### config.mk
export PLATFORM = ihp-sg13g2
export DESIGN_NAME = stream_mux_n
export DESIGN_NICKNAME = d
export VERILOG_FILES = /design/src/rtl/mux_pkg.sv /design/src/rtl/rr_arbiter.sv /design/src/rtl/stream_mux_n.sv
export SDC_FILE = /design/constraint.sdc
export NUM_CORES = 1
export LEC_CHECK = 0
export BUFFER_PORTS_ARGS = -buffer_cell sg13g2_buf_2
export CAP_MARGIN = 20
export CORE_UTILIZATION = 30
export CTS_BUF_LIST = sg13g2_buf_4
export DETAILED_ROUTE_END_ITERATION = 16
export PLACE_DENSITY = 0.6
export SYNTH_ARGS = -nofsm -noshare
export SYNTH_HDL_FRONTEND = slang
export SYNTH_SLANG_ARGS = --single-unit
### constraint.sdc
create_clock -name clk -period 1 [get_ports clk]
set_input_delay 0.1 -clock clk [delete_from_list [all_inputs] [get_ports clk]]
set_output_delay 0.1 -clock clk [all_outputs]
set_load 0.02 [all_outputs]
### src/rtl/mux_pkg.sv
// Shared constants and the select-width helper for the stream mux family.
package mux_pkg;

   localparam int DEF_WIDTH    = 8;
   localparam int DEF_CHANNELS = 4;

   // Ceiling log2 with a floor of one bit, so a 1-wide select still exists.
   function automatic int sel_width(input int n);
      int w;
      w = $clog2(n);
      return (w < 1) ? 1 : w;
   endfunction

endpackage

### src/rtl/rr_arbiter.sv
// Round-robin arbiter: grants the first requester after the last granted channel.
// Grant is combinational from req and ptr; ptr advances only when update is high.
module rr_arbiter
   import mux_pkg::*;
#(
   parameter int CHANNELS = DEF_CHANNELS,
   localparam int SEL_W = sel_width(CHANNELS)
) (
   input  logic                clk,
   input  logic                rst,
   input  logic [CHANNELS-1:0] req,
   input  logic                update,
   output logic [SEL_W-1:0]    grant,
   output logic                grant_vld
);

   logic [SEL_W-1:0] ptr;
   int idx;

   always_comb begin
      grant     = '0;
      grant_vld = 1'b0;
      idx       = 0;
      for (int k = 1; k <= CHANNELS; k++) begin
         idx = (int'(ptr) + k) % CHANNELS;
         if (!grant_vld && req[idx]) begin
            grant     = SEL_W'(idx);
            grant_vld = 1'b1;
         end
      end
   end

   // Reset to the last channel so channel 0 is searched first.
   always_ff @(posedge clk) begin
      if (rst)
         ptr <= SEL_W'(CHANNELS - 1);
      else if (update)
         ptr <= grant;
   end

endmodule

### src/rtl/stream_mux_n.sv
// Registered N:1 stream mux with valid/ready on every port; 1-cycle latency.
// Selection is external (sel) by default, or round-robin when STREAM_MUX_RR_EN is defined.
module stream_mux_n
   import mux_pkg::*;
#(
   parameter int WIDTH    = DEF_WIDTH,
   parameter int CHANNELS = DEF_CHANNELS,
   localparam int SEL_W = sel_width(CHANNELS)
) (
   input  logic                      clk,
   input  logic                      rst,
   input  logic [CHANNELS*WIDTH-1:0] in_data,
   input  logic [CHANNELS-1:0]       in_valid,
   output logic [CHANNELS-1:0]       in_ready,
   input  logic [SEL_W-1:0]          sel,
   output logic [WIDTH-1:0]          out_data,
   output logic                      out_valid,
   input  logic                      out_ready,
   output logic [SEL_W-1:0]          out_chan
);

   logic             load_en;
   logic             cand_vld;
   logic             xfer;
   logic [SEL_W-1:0] cand;
   logic [WIDTH-1:0] cand_data;

   assign load_en = !out_valid || out_ready;

`ifdef STREAM_MUX_RR_EN
   logic unused_sel;
   assign unused_sel = ^sel;

   rr_arbiter #(.CHANNELS(CHANNELS)) u_arb (
      .clk       (clk),
      .rst       (rst),
      .req       (in_valid),
      .update    (xfer),
      .grant     (cand),
      .grant_vld (cand_vld)
   );
`else
   // Out-of-range selects (non-power-of-2 CHANNELS) name no channel.
   assign cand     = sel;
   assign cand_vld = (32'(sel) < 32'(CHANNELS));
`endif

   always_comb begin
      in_ready  = '0;
      cand_data = '0;
      for (int i = 0; i < CHANNELS; i++) begin
         if (32'(cand) == 32'(i)) begin
            cand_data   = in_data[i*WIDTH +: WIDTH];
            in_ready[i] = !rst && load_en && cand_vld;
         end
      end
   end

   assign xfer = |(in_valid & in_ready);

   always_ff @(posedge clk) begin
      if (rst) begin
         out_valid <= 1'b0;
         out_data  <= '0;
         out_chan  <= '0;
      end else if (xfer) begin
         out_valid <= 1'b1;
         out_data  <= cand_data;
         out_chan  <= cand;
      end else if (out_ready) begin
         out_valid <= 1'b0;
      end
   end

endmodule
### After elaboration in Yosys (flattened, before gate mapping)

Cells that the tools add are included.

* register bits: 11
* output and inout bits: 15
* logic and storage cells: 24

* equal/unequal tests: 3
* multiplexer cells: 10
* bitwise gates (word level): 1
* reductions and logical operators: 7

Operators with widths (number)
* 8-bit 2-to-1 mux: 4
* 1-bit 2-to-1 mux: 6
* 4-bit AND: 1
* 2-bit equality test (second input constant): 2
* 4-bit OR reduction: 1
* 2-bit by 1-bit equality test with 1-bit output (second input constant): 1
* 1-bit zero test: 2
* 2-bit zero test: 1
* 2-bit nonzero test: 1
* 1-bit logical AND: 1
* 1-bit logical OR: 1

### Longest topological paths before layout

Gate-level depths: netlist of run 1.

* word-level depth: 7
* depth in mapped cells: 6

### Worst setup path before layout of run 1

No wires, ideal clock.

* path kind: register -> register
* start: register out_valid
* end: register out_data[0]
* library setup time: 0.126 ns
* arrival time: 0.702 ns
* setup slack: 0.172 ns
* cell stages (with the launch flop): 6
* path buffers: 1
* period minus slack after synthesis: 0.828 ns
* cells stage by stage: dfrbpq_1 nand2b_1 and3_1 buf_8 o21ai_1 a21oi_1

* word-level cells in the longest chain between the ends: 6

Ends and longest elaborated chain
* start: declaration: RTL line stream_mux_n.sv:17 `output logic out_valid,`
* start signal: assignment: RTL line stream_mux_n.sv:63 `out_valid <= 1'b0;`
* start signal: assignment: RTL line stream_mux_n.sv:67 `out_valid <= 1'b1;`
* start signal: assignment: RTL line stream_mux_n.sv:71 `out_valid <= 1'b0;`
* 1-bit zero test (*): RTL line stream_mux_n.sv:28 `assign load_en = !out_valid || out_ready;`
* 1-bit logical OR (*): RTL line stream_mux_n.sv:28
* 1-bit logical AND (*): RTL line stream_mux_n.sv:54 `in_ready[i] = !rst && load_en && cand_vld;`
* 1-bit 2-to-1 mux: RTL line stream_mux_n.sv:52 `if (32'(cand) == 32'(i)) begin`
* 4-bit AND (*): RTL line stream_mux_n.sv:59 `assign xfer = |(in_valid & in_ready);`
* 4-bit OR reduction (*): RTL line stream_mux_n.sv:59
* end signal: assignment: RTL line stream_mux_n.sv:68 `out_data <= cand_data;`
* end: declaration: RTL line stream_mux_n.sv:16 `output logic [WIDTH-1:0] out_data,`

Mark *: on every way between the ends. The rest lies on a longest branch, timed or not.
A chain may end at the register's enable or synchronous reset.

### Worst setup path after layout of run 1

* start: register out_valid
* end: output in_ready[1]

* word-level cells in the longest chain between the ends: 4

Ends and longest elaborated chain
* 1-bit zero test: RTL line stream_mux_n.sv:28
* 1-bit logical OR: RTL line stream_mux_n.sv:28
* 1-bit logical AND: RTL line stream_mux_n.sv:54
* 1-bit 2-to-1 mux: RTL line stream_mux_n.sv:52
* end: declaration: RTL line stream_mux_n.sv:14 `output logic [CHANNELS-1:0] in_ready,`

Every way passes these cells.

==> results.md, run 1 <==
* Worst setup SP type: flip-flop
* Share of cells above drive strength 1 at 43.6%
* Max FO, Critical Path at 5
* Tot Pwr at 0.00113 W
* Worst-Skew Late Latency at 0.17 ns
* Routed vias/inst at 5.40
* Setup TNS at 0 ns
* Max rail drop VDD at 2.63 mV
* First-pass GRT wire length at 6130 um
* #FFs+latches synth at 11
* Min-Delay Path Class: in -> reg
* 1st-pass router iterations at 3
* Initial Utilization at 30.9%
* Num CTS Buffers at 3
* Core region area at 4700 sq um
* Max-cap violation count at 0
* Crit. End Element: output pin
* Setup-failing EPs final at 0
* Top Ports at 56
* Synth cell types at 21
* Rel. slew slack at 92.0%
* PwrDens at 548 nW/um^2
* R2R Setup Slk at 0.09 ns
* Root Driver: buf_4
* Worst hold path startpoint: out_ready
* Worst-Margin Slew at 0.200 ns
* Die H at 105 um
* Mapped cell area at 1460 sq um
* Synth Warn # at 1
* Max clock buf depth at 2
* Die ar. at 11,000 sq um
* Syn_area_per_cell at 18.9 sq um
* DIE WIDTH at 105 um
* GRT Residual Overflow at 0
* Drc violations at 0
* Reg2reg path depth at 5
* Filler instances at 307
* Most frequent cells in the layout: buf_2 (56), a21oi_1 (11), dfrbpq_1 (11), tiehi (11), nand3_1 (10)
* Vias in the first global route at 882
* Max Slew Vio Count at 0
* Hold depth at 3
* CTS tree: built
* Final Instance Count excl. Fillers at 149
* Wire per inst at 27.0 um
* WP data arrival at 0.82 ns
* Commonest non-fill, non-tap cell in the layout: buf_2
* Cell taking the most area after synthesis: dfrbpq_1
* RR Startpoint: out_valid
* RSZ-0062 raised after global routing: no
* DP HPWL at 3530 um
* Run status: complete, no violations
* CTS Hold Buffers Added at 0
* FMAX at 1090 MHz
* Area after DPL at 2000 sq um
* Post-route cell area at 2060 sq um
* Total GRT Usage at 5.24%
* Final GP Congestion at 0.603
* FP Rows at 18
* Critical Path RT at 0.90 ns
* Mapped Cells at 77
* CTS clk-pin slew, worst paths at 0.05 ns
* Max-fanout violation count at 0
* Initial antenna violation count at 0
* Setup Skew at 0.00556 ns
* Largest net degree at the start of global routing at 9
* Register area share after synthesis at 37.0%
* Well Taps at 0
* Period minus WS final at 0.919 ns
* I/O Buffers at 55
* Htree depth at 1
* R2r endpoint: out_data[1]
* DP Cell Count at 144
* Post-synth top area share at 37.0%
* Part of the cycle the worst path needs at 91.9%
* Top area cells in the synthesized netlist: dfrbpq_1 (37%), mux4_1 (21%), a21oi_1 (6.9%)
* ANT cells at 0
* Initial DRC Count at 30
* Overall routed net length at 4020 um
* P&R area growth vs syn at 41.6%
* Fin util at 43.8%
* Routed Antenna Nets at 0
* WS Path Type: reg -> out
* Ys flop type: dfrbpq_1
* Total clock sinks at 11
* Leak pwr at 175 nW
* Routed vias at 805
* Final hold violation count at 0
* Worst hold path endpoint: out_valid
* Final net count at 191
where the power goes:
group	switching (W)	internal, W	total [W]
clock	0.0000974	0.000113	0.000211
combinational	0.000125	0.000141	0.000267
sequential	0.0000129	0.000639	0.000651
repair_timing:
| action | CTS | global route |
|---|---|---|
| setup buffers | 0 | 1 |
| hold endpoints to repair | 0 | 0 |
| endpoints found under the setup margin | 0 | 5 |
| gates resized for setup | 0 | 0 |
metrics by stage:
step | hold WS, ns | setup slack, ns
2_1_floorplan | 0.159 | 0.172
3_3_place_gp | 0.295 | 0.0576
3_5_place_dp | 0.296 | 0.0436
4_1_cts | 0.191 | 0.0775
5_1_grt | 0.205 | 0.0214
6_report | 0.193 | 0.0811
flip-flops by register name, summed over array words and instances (netlist names):
| register | cells |
|---|---|
| out_data | 8 |
| out_chan | 2 |
| out_valid | 1 |
per-layer routing:
| layer | part of all wire [%] | wire length, um | track usage (%) | up-vias |
|---|---|---|---|---|
| Metal3 | 41 | 1640 | 7.28 | 5 |
| Metal2 | 59 | 2360 | 14.7 | 358 |
| Metal4 | 0.42 | 17 | 0 | 0 |
| Metal1 | - | - | - | 442 |
| Metal5 | 0 | 0 | 0 | - |
worst max-delay path by stage:
stage                        endpoint       from  slack (ns)
after detailed placement  out_data[1]     sel[0]        0.04
after CTS                 out_data[1]  out_valid        0.08
after global placement    out_data[1]     sel[0]        0.06
final                     in_ready[1]  out_valid        0.08
after floorplan           out_data[0]  out_valid        0.17
after global routing      out_data[2]  out_valid        0.02
logic make-up after synthesis:
group / share of synthesized area (%)
compound gates: 12.5
buf+inv: 9.98
flops: 37.0
mux: 23.7
other cells: 0.499
simple gates: 16.3
synth_stat cells (2+ instances only):
cell and number:
o21ai_1 9, buf_4 2, mux2_2 2, dfrbpq_1 11, buf_2 3, and3_1 2
mux4_1 8, a21oi_1 11, inv_1 2, nor3_1 2, nand3_1 10, buf_8 3
nor4_1 4
final cells by class:
type,count,area (sq um),share of cell area [%]
tie cells,11,79.8,3.87
clock inverters,1,5.44,0.264
inverters,2,10.9,0.528
repair buffers,67,619,30.0
multi-input cells,54,764,37.1
flip-flops and latches,11,539,26.1
clock buffers,3,43.5,2.11
critical path: stages (launching register included):
cell and delay [ns]:
dfrbpq_1 0.20, nor2b_1 0.11, nor4_1 0.18, buf_2 0.16
No activity file was read; power rests on OpenSTA's default activity.
==> run 2, diff against run 1 <==
--- a/config.mk
+++ b/config.mk
@@ -10,7 +10,8 @@
 export CORE_UTILIZATION = 30
 export CTS_BUF_LIST = sg13g2_buf_4
 export DETAILED_ROUTE_END_ITERATION = 16
-export PLACE_DENSITY = 0.6
+export MAX_ROUTING_LAYER = Metal4
+export SLEW_MARGIN = 20
 export SYNTH_ARGS = -nofsm -noshare
 export SYNTH_HDL_FRONTEND = slang
 export SYNTH_SLANG_ARGS = --single-unit
==> run 2 against run 1 <==
Effect of this change:
- sequential share of layout area increased by 0.40 points
- core utilization decreased by 0.66 points
- largest power group unchanged
- critical path type unchanged
- die area unchanged
- register-to-register slack improved by 0.04 ns
- via count decreased by 0.25%
- maximum frequency increased by 3.7%
- flip-flop and latch count unchanged
==> results.md, run 2 (synthesis gave the netlist of run 1 again) <==
* Root Driver: buf_4
* Top Ports at 56
* Vias in the first global route at 921
* 1st-pass router iterations at 4
* Critical Path RT at 0.90 ns
* WS Path Type: reg -> out
* FMAX at 1130 MHz
* Final net count at 189
* Total clock sinks at 11
* GRT Residual Overflow at 0
* Die ar. at 11,000 sq um
* Top sig layer: Metal4
* P&R area growth vs syn at 39.5%
* Max Slew Vio Count at 0
* CTS clk-pin slew, worst paths at 0.04 ns
* Max FO, Critical Path at 5
* Initial antenna violation count at 0
* ANT cells at 0
* Final hold violation count at 0
* Die H at 105 um
* WP data arrival at 0.79 ns
* Most frequent cells in the layout: buf_2 (57), a21oi_1 (11), dfrbpq_1 (11), tiehi (11), nand3_1 (10)
* Rel. slew slack at 87.5%
* Routed vias at 803
* DP HPWL at 3520 um
* Commonest non-fill, non-tap cell in the layout: buf_2
* Wire per inst at 27.7 um
* Initial DRC Count at 72
* Max clock buf depth at 2
* WL Metal2 at 2380 um
* Metal3 WL at 1650 um
* Fin util at 43.2%
* RSZ-0062 raised after global routing: no
* Max rail drop VDD at 3.80 mV
* DIE WIDTH at 105 um
* Leak pwr at 177 nW
* Setup TNS at 0 ns
* Critical-path top delay cell: dfrbpq_1
* Regs by FF count: out_data x8, out_chan x2, out_valid x1
* Well Taps at 0
* Crit. End Element: output pin
* Worst setup SP type: flip-flop
* Share of cells above drive strength 1 at 44.2%
* Part of the cycle the worst path needs at 88.6%
* CTS Hold Buffers Added at 0
* Setup-failing EPs final at 0
* Post-CTS Resized at 0
* CTS tree: built
* Setup Skew at 0.00546 ns
* First-pass GRT wire length at 6280 um
* PwrDens at 553 nW/um^2
* Min-Delay Path Class: in -> reg
* Worst path max stage delay at 0.20 ns
* Htree depth at 1
* Max-cap violation count at 0
* Core region area at 4700 sq um
* Routed vias/inst at 5.46
* Run status: complete, no violations
* Total GRT Usage at 7.50%
* Drc violations at 0
* Largest net degree at the start of global routing at 9
* Worst-Margin Slew at 0.312 ns
* Post-CTS Setup Bufs at 0
* Final GP Congestion at 0.757
* Metal4 Routed Length at 35 um
* Routed Antenna Nets at 0
* Worst-Skew Late Latency at 0.17 ns
* Overall routed net length at 4070 um
* Initial Utilization at 30.9%
* Cells along the critical path: nor2b_1 -> nor4_1 -> buf_2
* I/O Buffers at 55
* Period minus WS final at 0.886 ns
* FP Rows at 18
* Num CTS Buffers at 3
* Max-fanout violation count at 0
* Max FFs per register at 8
* Top reg by flops: out_data
* WHS at 0.184 ns
-- run 2: changes by cell type in the layout (fill, tap and decap cells not counted) --
cell	delta
buf_1	-1
buf_4	-1
nand2b_1	-1
buf_8	-1
nand2b_2	+1
buf_2	+1
-- run 2: metrics by stage --
stage,area (sq um),power (W),cells,setup WS (ns)
6_report,2030,0.00112,147,0.114
4_1_cts,2020,0.00113,147,0.0856
3_3_place_gp,1980,0.000911,143,0.0844
3_5_place_dp,1980,0.000919,143,0.0412
5_1_grt,2030,0.00118,147,0.0159
2_1_floorplan,1530,0.000820,87,0.172
-- run 2: layout make-up --
class,instances,area (sq um)
clock buffers,3,43.5
fillers,299,2670
multi-input cells,54,769
repair buffers,65,582
inverters,2,10.9
tie cells,11,79.8
clock inverters,1,5.44
flip-flops and latches,11,539
-- run 2: where the power goes --
| group | total [W] | switching [W] | internal, W |
|---|---|---|---|
| combinational | 0.000261 | 0.000125 | 0.000136 |
| sequential | 0.000651 | 0.0000129 | 0.000639 |
| clock | 0.000211 | 0.0000980 | 0.000113 |
| total | 0.00112 | 0.000236 | 0.000888 |
-- run 2: worst max-delay path, delay by kind of cell, from the launching register on --
| kind | cells | cell delay [ns] |
|---|---|---|
| buf+inv | 1 | 0.15 |
| flops | 1 | 0.20 |
| simple gates | 2 | 0.27 |
-- run 2: metal layers --
layer / vias up / GRT usage (%)
Metal5: - / -
Metal2: 358 / 14.7
Metal3: 8 / 7.75
Metal1: 437 / -
Metal4: 0 / 0
-- run 2: worst paths after layout --
check	startpoint	to	slack, ns	depth (start not counted)
worst max register to register	out_valid	out_data[7]	0.13	5
worst min-delay path	out_ready	out_valid	0.18	3
worst max-delay path	out_valid	in_ready[0]	0.11	3
worst min register to register	out_data[1]	out_data[1]	0.31	2
==> run 3, diff against run 2 <==
--- a/config.mk
+++ b/config.mk
@@ -7,10 +7,12 @@
 export LEC_CHECK = 0
 export BUFFER_PORTS_ARGS = -buffer_cell sg13g2_buf_2
 export CAP_MARGIN = 20
-export CORE_UTILIZATION = 30
+export CORE_AREA = 18 18 81 84
 export CTS_BUF_LIST = sg13g2_buf_4
 export DETAILED_ROUTE_END_ITERATION = 16
+export DIE_AREA = 0 0 99 102
 export MAX_ROUTING_LAYER = Metal4
+export PLACE_DENSITY = 0.69
 export SLEW_MARGIN = 20
 export SYNTH_ARGS = -nofsm -noshare
 export SYNTH_HDL_FRONTEND = slang
==> run 3 against run 2 <==
Effect of this change:
- final area decreased by 0.18%
- sequential power about the same
- flip-flop and latch count unchanged
- via count increased by 0.87%
- power decreased by 1.0%
- largest cell class unchanged
- routed wire length fell by 6.3%
==> results.md, run 3 (synthesis gave the netlist of run 1 again) <==
* Setup Skew at 0.00111 ns
* Initial antenna violation count at 0
* Final GP Congestion at 0.769
* Run status: complete, no violations
* Num CTS Buffers at 3
* Part of the cycle the worst path needs at 89.1%
* Leak pwr at 137 nW
* Cells along the critical path: nand2b_1 -> and3_1 -> buf_4 -> o21ai_1 -> a21oi_1
* Max FO, Critical Path at 8
* Regs by FF count: out_data x8, out_chan x2, out_valid x1
* WP data arrival at 0.94 ns
* Worst-Margin Slew at 0.290 ns
* Crit. End Element: flip-flop
* Net switching power at 0.000221 W
* Wire per inst at 26.5 um
* Final hold violation count at 0
* Rel. slew slack at 88.4%
* Htree depth at 1
* Routed vias/inst at 5.63
* DP HPWL at 3380 um
* Post-CTS Resized at 0
* RR Startpoint: out_valid
* Worst setup SP type: flip-flop
* Post-CTS Setup Bufs at 0
* Well Taps at 0
* Share of cells above drive strength 1 at 45.8%
* R2R Setup Slk at 0.11 ns
* Setup TNS at 0 ns
* Sw Ratio at 19.9%
* Part of the power in registers at 58.5%
* Vias in the first global route at 861
* Filler instances at 235
* Commonest non-fill, non-tap cell in the layout: buf_2
* Largest net degree at the start of global routing at 9
* Initial Utilization at 36.3%
* CTS Hold Buffers Added at 0
* Final net count at 186
* Routed Antenna Nets at 0
* Internal Power at 0.000891 W
* 1st-pass router iterations at 4
* Max-cap violation count at 0
* Routed vias at 810
* Max Slew Vio Count at 0
* Comb pwr share at 23.6%
* Die H at 102 um
* Core region area at 4010 sq um
* R2r endpoint: out_data[1]
* Max-fanout violation count at 0
* Top Ports at 56
* Hold depth at 2
* Most frequent cells in the layout: buf_2 (57), a21oi_1 (11), dfrbpq_1 (11), tiehi (11), nand3_1 (10)
* PwrDens at 549 nW/um^2
* GRT Residual Overflow at 0
* Die ar. at 10,100 sq um
* WHS at 0.106 ns
* Total GRT Usage at 7.30%
* P&R area growth vs syn at 39.3%
* ANT cells at 0
* First-pass GRT wire length at 5730 um
* Period minus WS final at 0.891 ns
* Clock share of power at 17.9%
* Critical Path RT at 1.05 ns
* CTS tree: built
* Multi-input logic area at 764 sq um
* Top reg by flops: out_data
* I/O Buffers at 55
* Overall routed net length at 3810 um
* Max clock buf depth at 2
* Root Driver: buf_4
* Storage element area at 539 sq um
* DP Cell Count at 140
* Final Instance Count excl. Fillers at 144
* Total clock sinks at 11
* Worst-Skew Late Latency at 0.17 ns
* WS Path Type: reg -> reg
* Max rail drop VDD at 1.76 mV
* CTS clk-pin slew, worst paths at 0.04 ns
* Min-Delay Path Class: in -> reg
* Worst hold path startpoint: rst
* FP Rows at 17
* Drc violations at 0
* Setup-failing EPs final at 0
* FMAX at 1120 MHz
* Max FFs per register at 8
* Reg2reg path depth at 5
* Critical-path top delay cell: dfrbpq_1
* DIE WIDTH at 99 um
* Worst path max stage delay at 0.19 ns
* RSZ-0062 raised after global routing: no
* Worst hold path endpoint: out_valid
* Initial DRC Count at 44
==> run 3: how the worst max path moves through the flow <==
stage | startpoint | to | slack (ns) | cells after the start
6_report | out_valid | out_data[1] | 0.11 | 5
3_3_place_gp | sel[0] | out_data[4] | 0.08 | 6
5_1_grt | out_valid | out_data[1] | 0.02 | 5
3_5_place_dp | sel[0] | out_data[1] | 0.06 | 5
4_1_cts | out_valid | out_data[4] | 0.12 | 5
2_1_floorplan | out_valid | out_data[0] | 0.17 | 5
==> run 3: power groups by stage <==
| stage | sequential, W | combinational (W) | clock (W) |
|---|---|---|---|
| 4_1_cts | 0.000652 | 0.000263 | 0.000205 |
| 6_report | 0.000651 | 0.000262 | 0.000199 |
| 3_5_place_dp | 0.000659 | 0.000262 | 0 |
| 2_1_floorplan | 0.000676 | 0.000144 | 0 |
| 5_1_grt | 0.000654 | 0.000283 | 0.000224 |
| 3_3_place_gp | 0.000658 | 0.000254 | 0 |
==> run 3: per-stage QoR <==
stage / cell area, sq um / total power (W) / worst slack, ns / utilization [%]
after floorplan: 1530 / 0.000820 / 0.172 / -
after global placement: 1980 / 0.000912 / 0.0845 / 49.3
after detailed placement: 1980 / 0.000921 / 0.0569 / 49.3
after CTS: 2030 / 0.00112 / 0.116 / 50.5
after global routing: 2030 / 0.00116 / 0.0192 / 50.5
final: 2030 / 0.00111 / 0.109 / 50.5
==> run 3: layer usage <==
layer	vias up	global-route usage (%)	routed length (um)
Metal3	12	7.69	1650
Metal1	433	-	-
Metal4	0	0.235	59
Metal2	365	13.9	2100
Metal5	-	-	0
==> run 3: cell type report <==
cell class	count	share of cell area (%)
clock buffers	3	2.15
clock inverters	1	0.269
inverters	2	0.537
repair buffers	62	28.8
flip-flops and latches	11	26.6
tie cells	11	3.94
multi-input cells	54	37.7
==> run 3: critical path, delay by kind of cell, from the launching register on <==
family	cells	cell delay, ns
compound gates	2	0.19
simple gates	2	0.28
buf+inv	1	0.11
flops	1	0.19
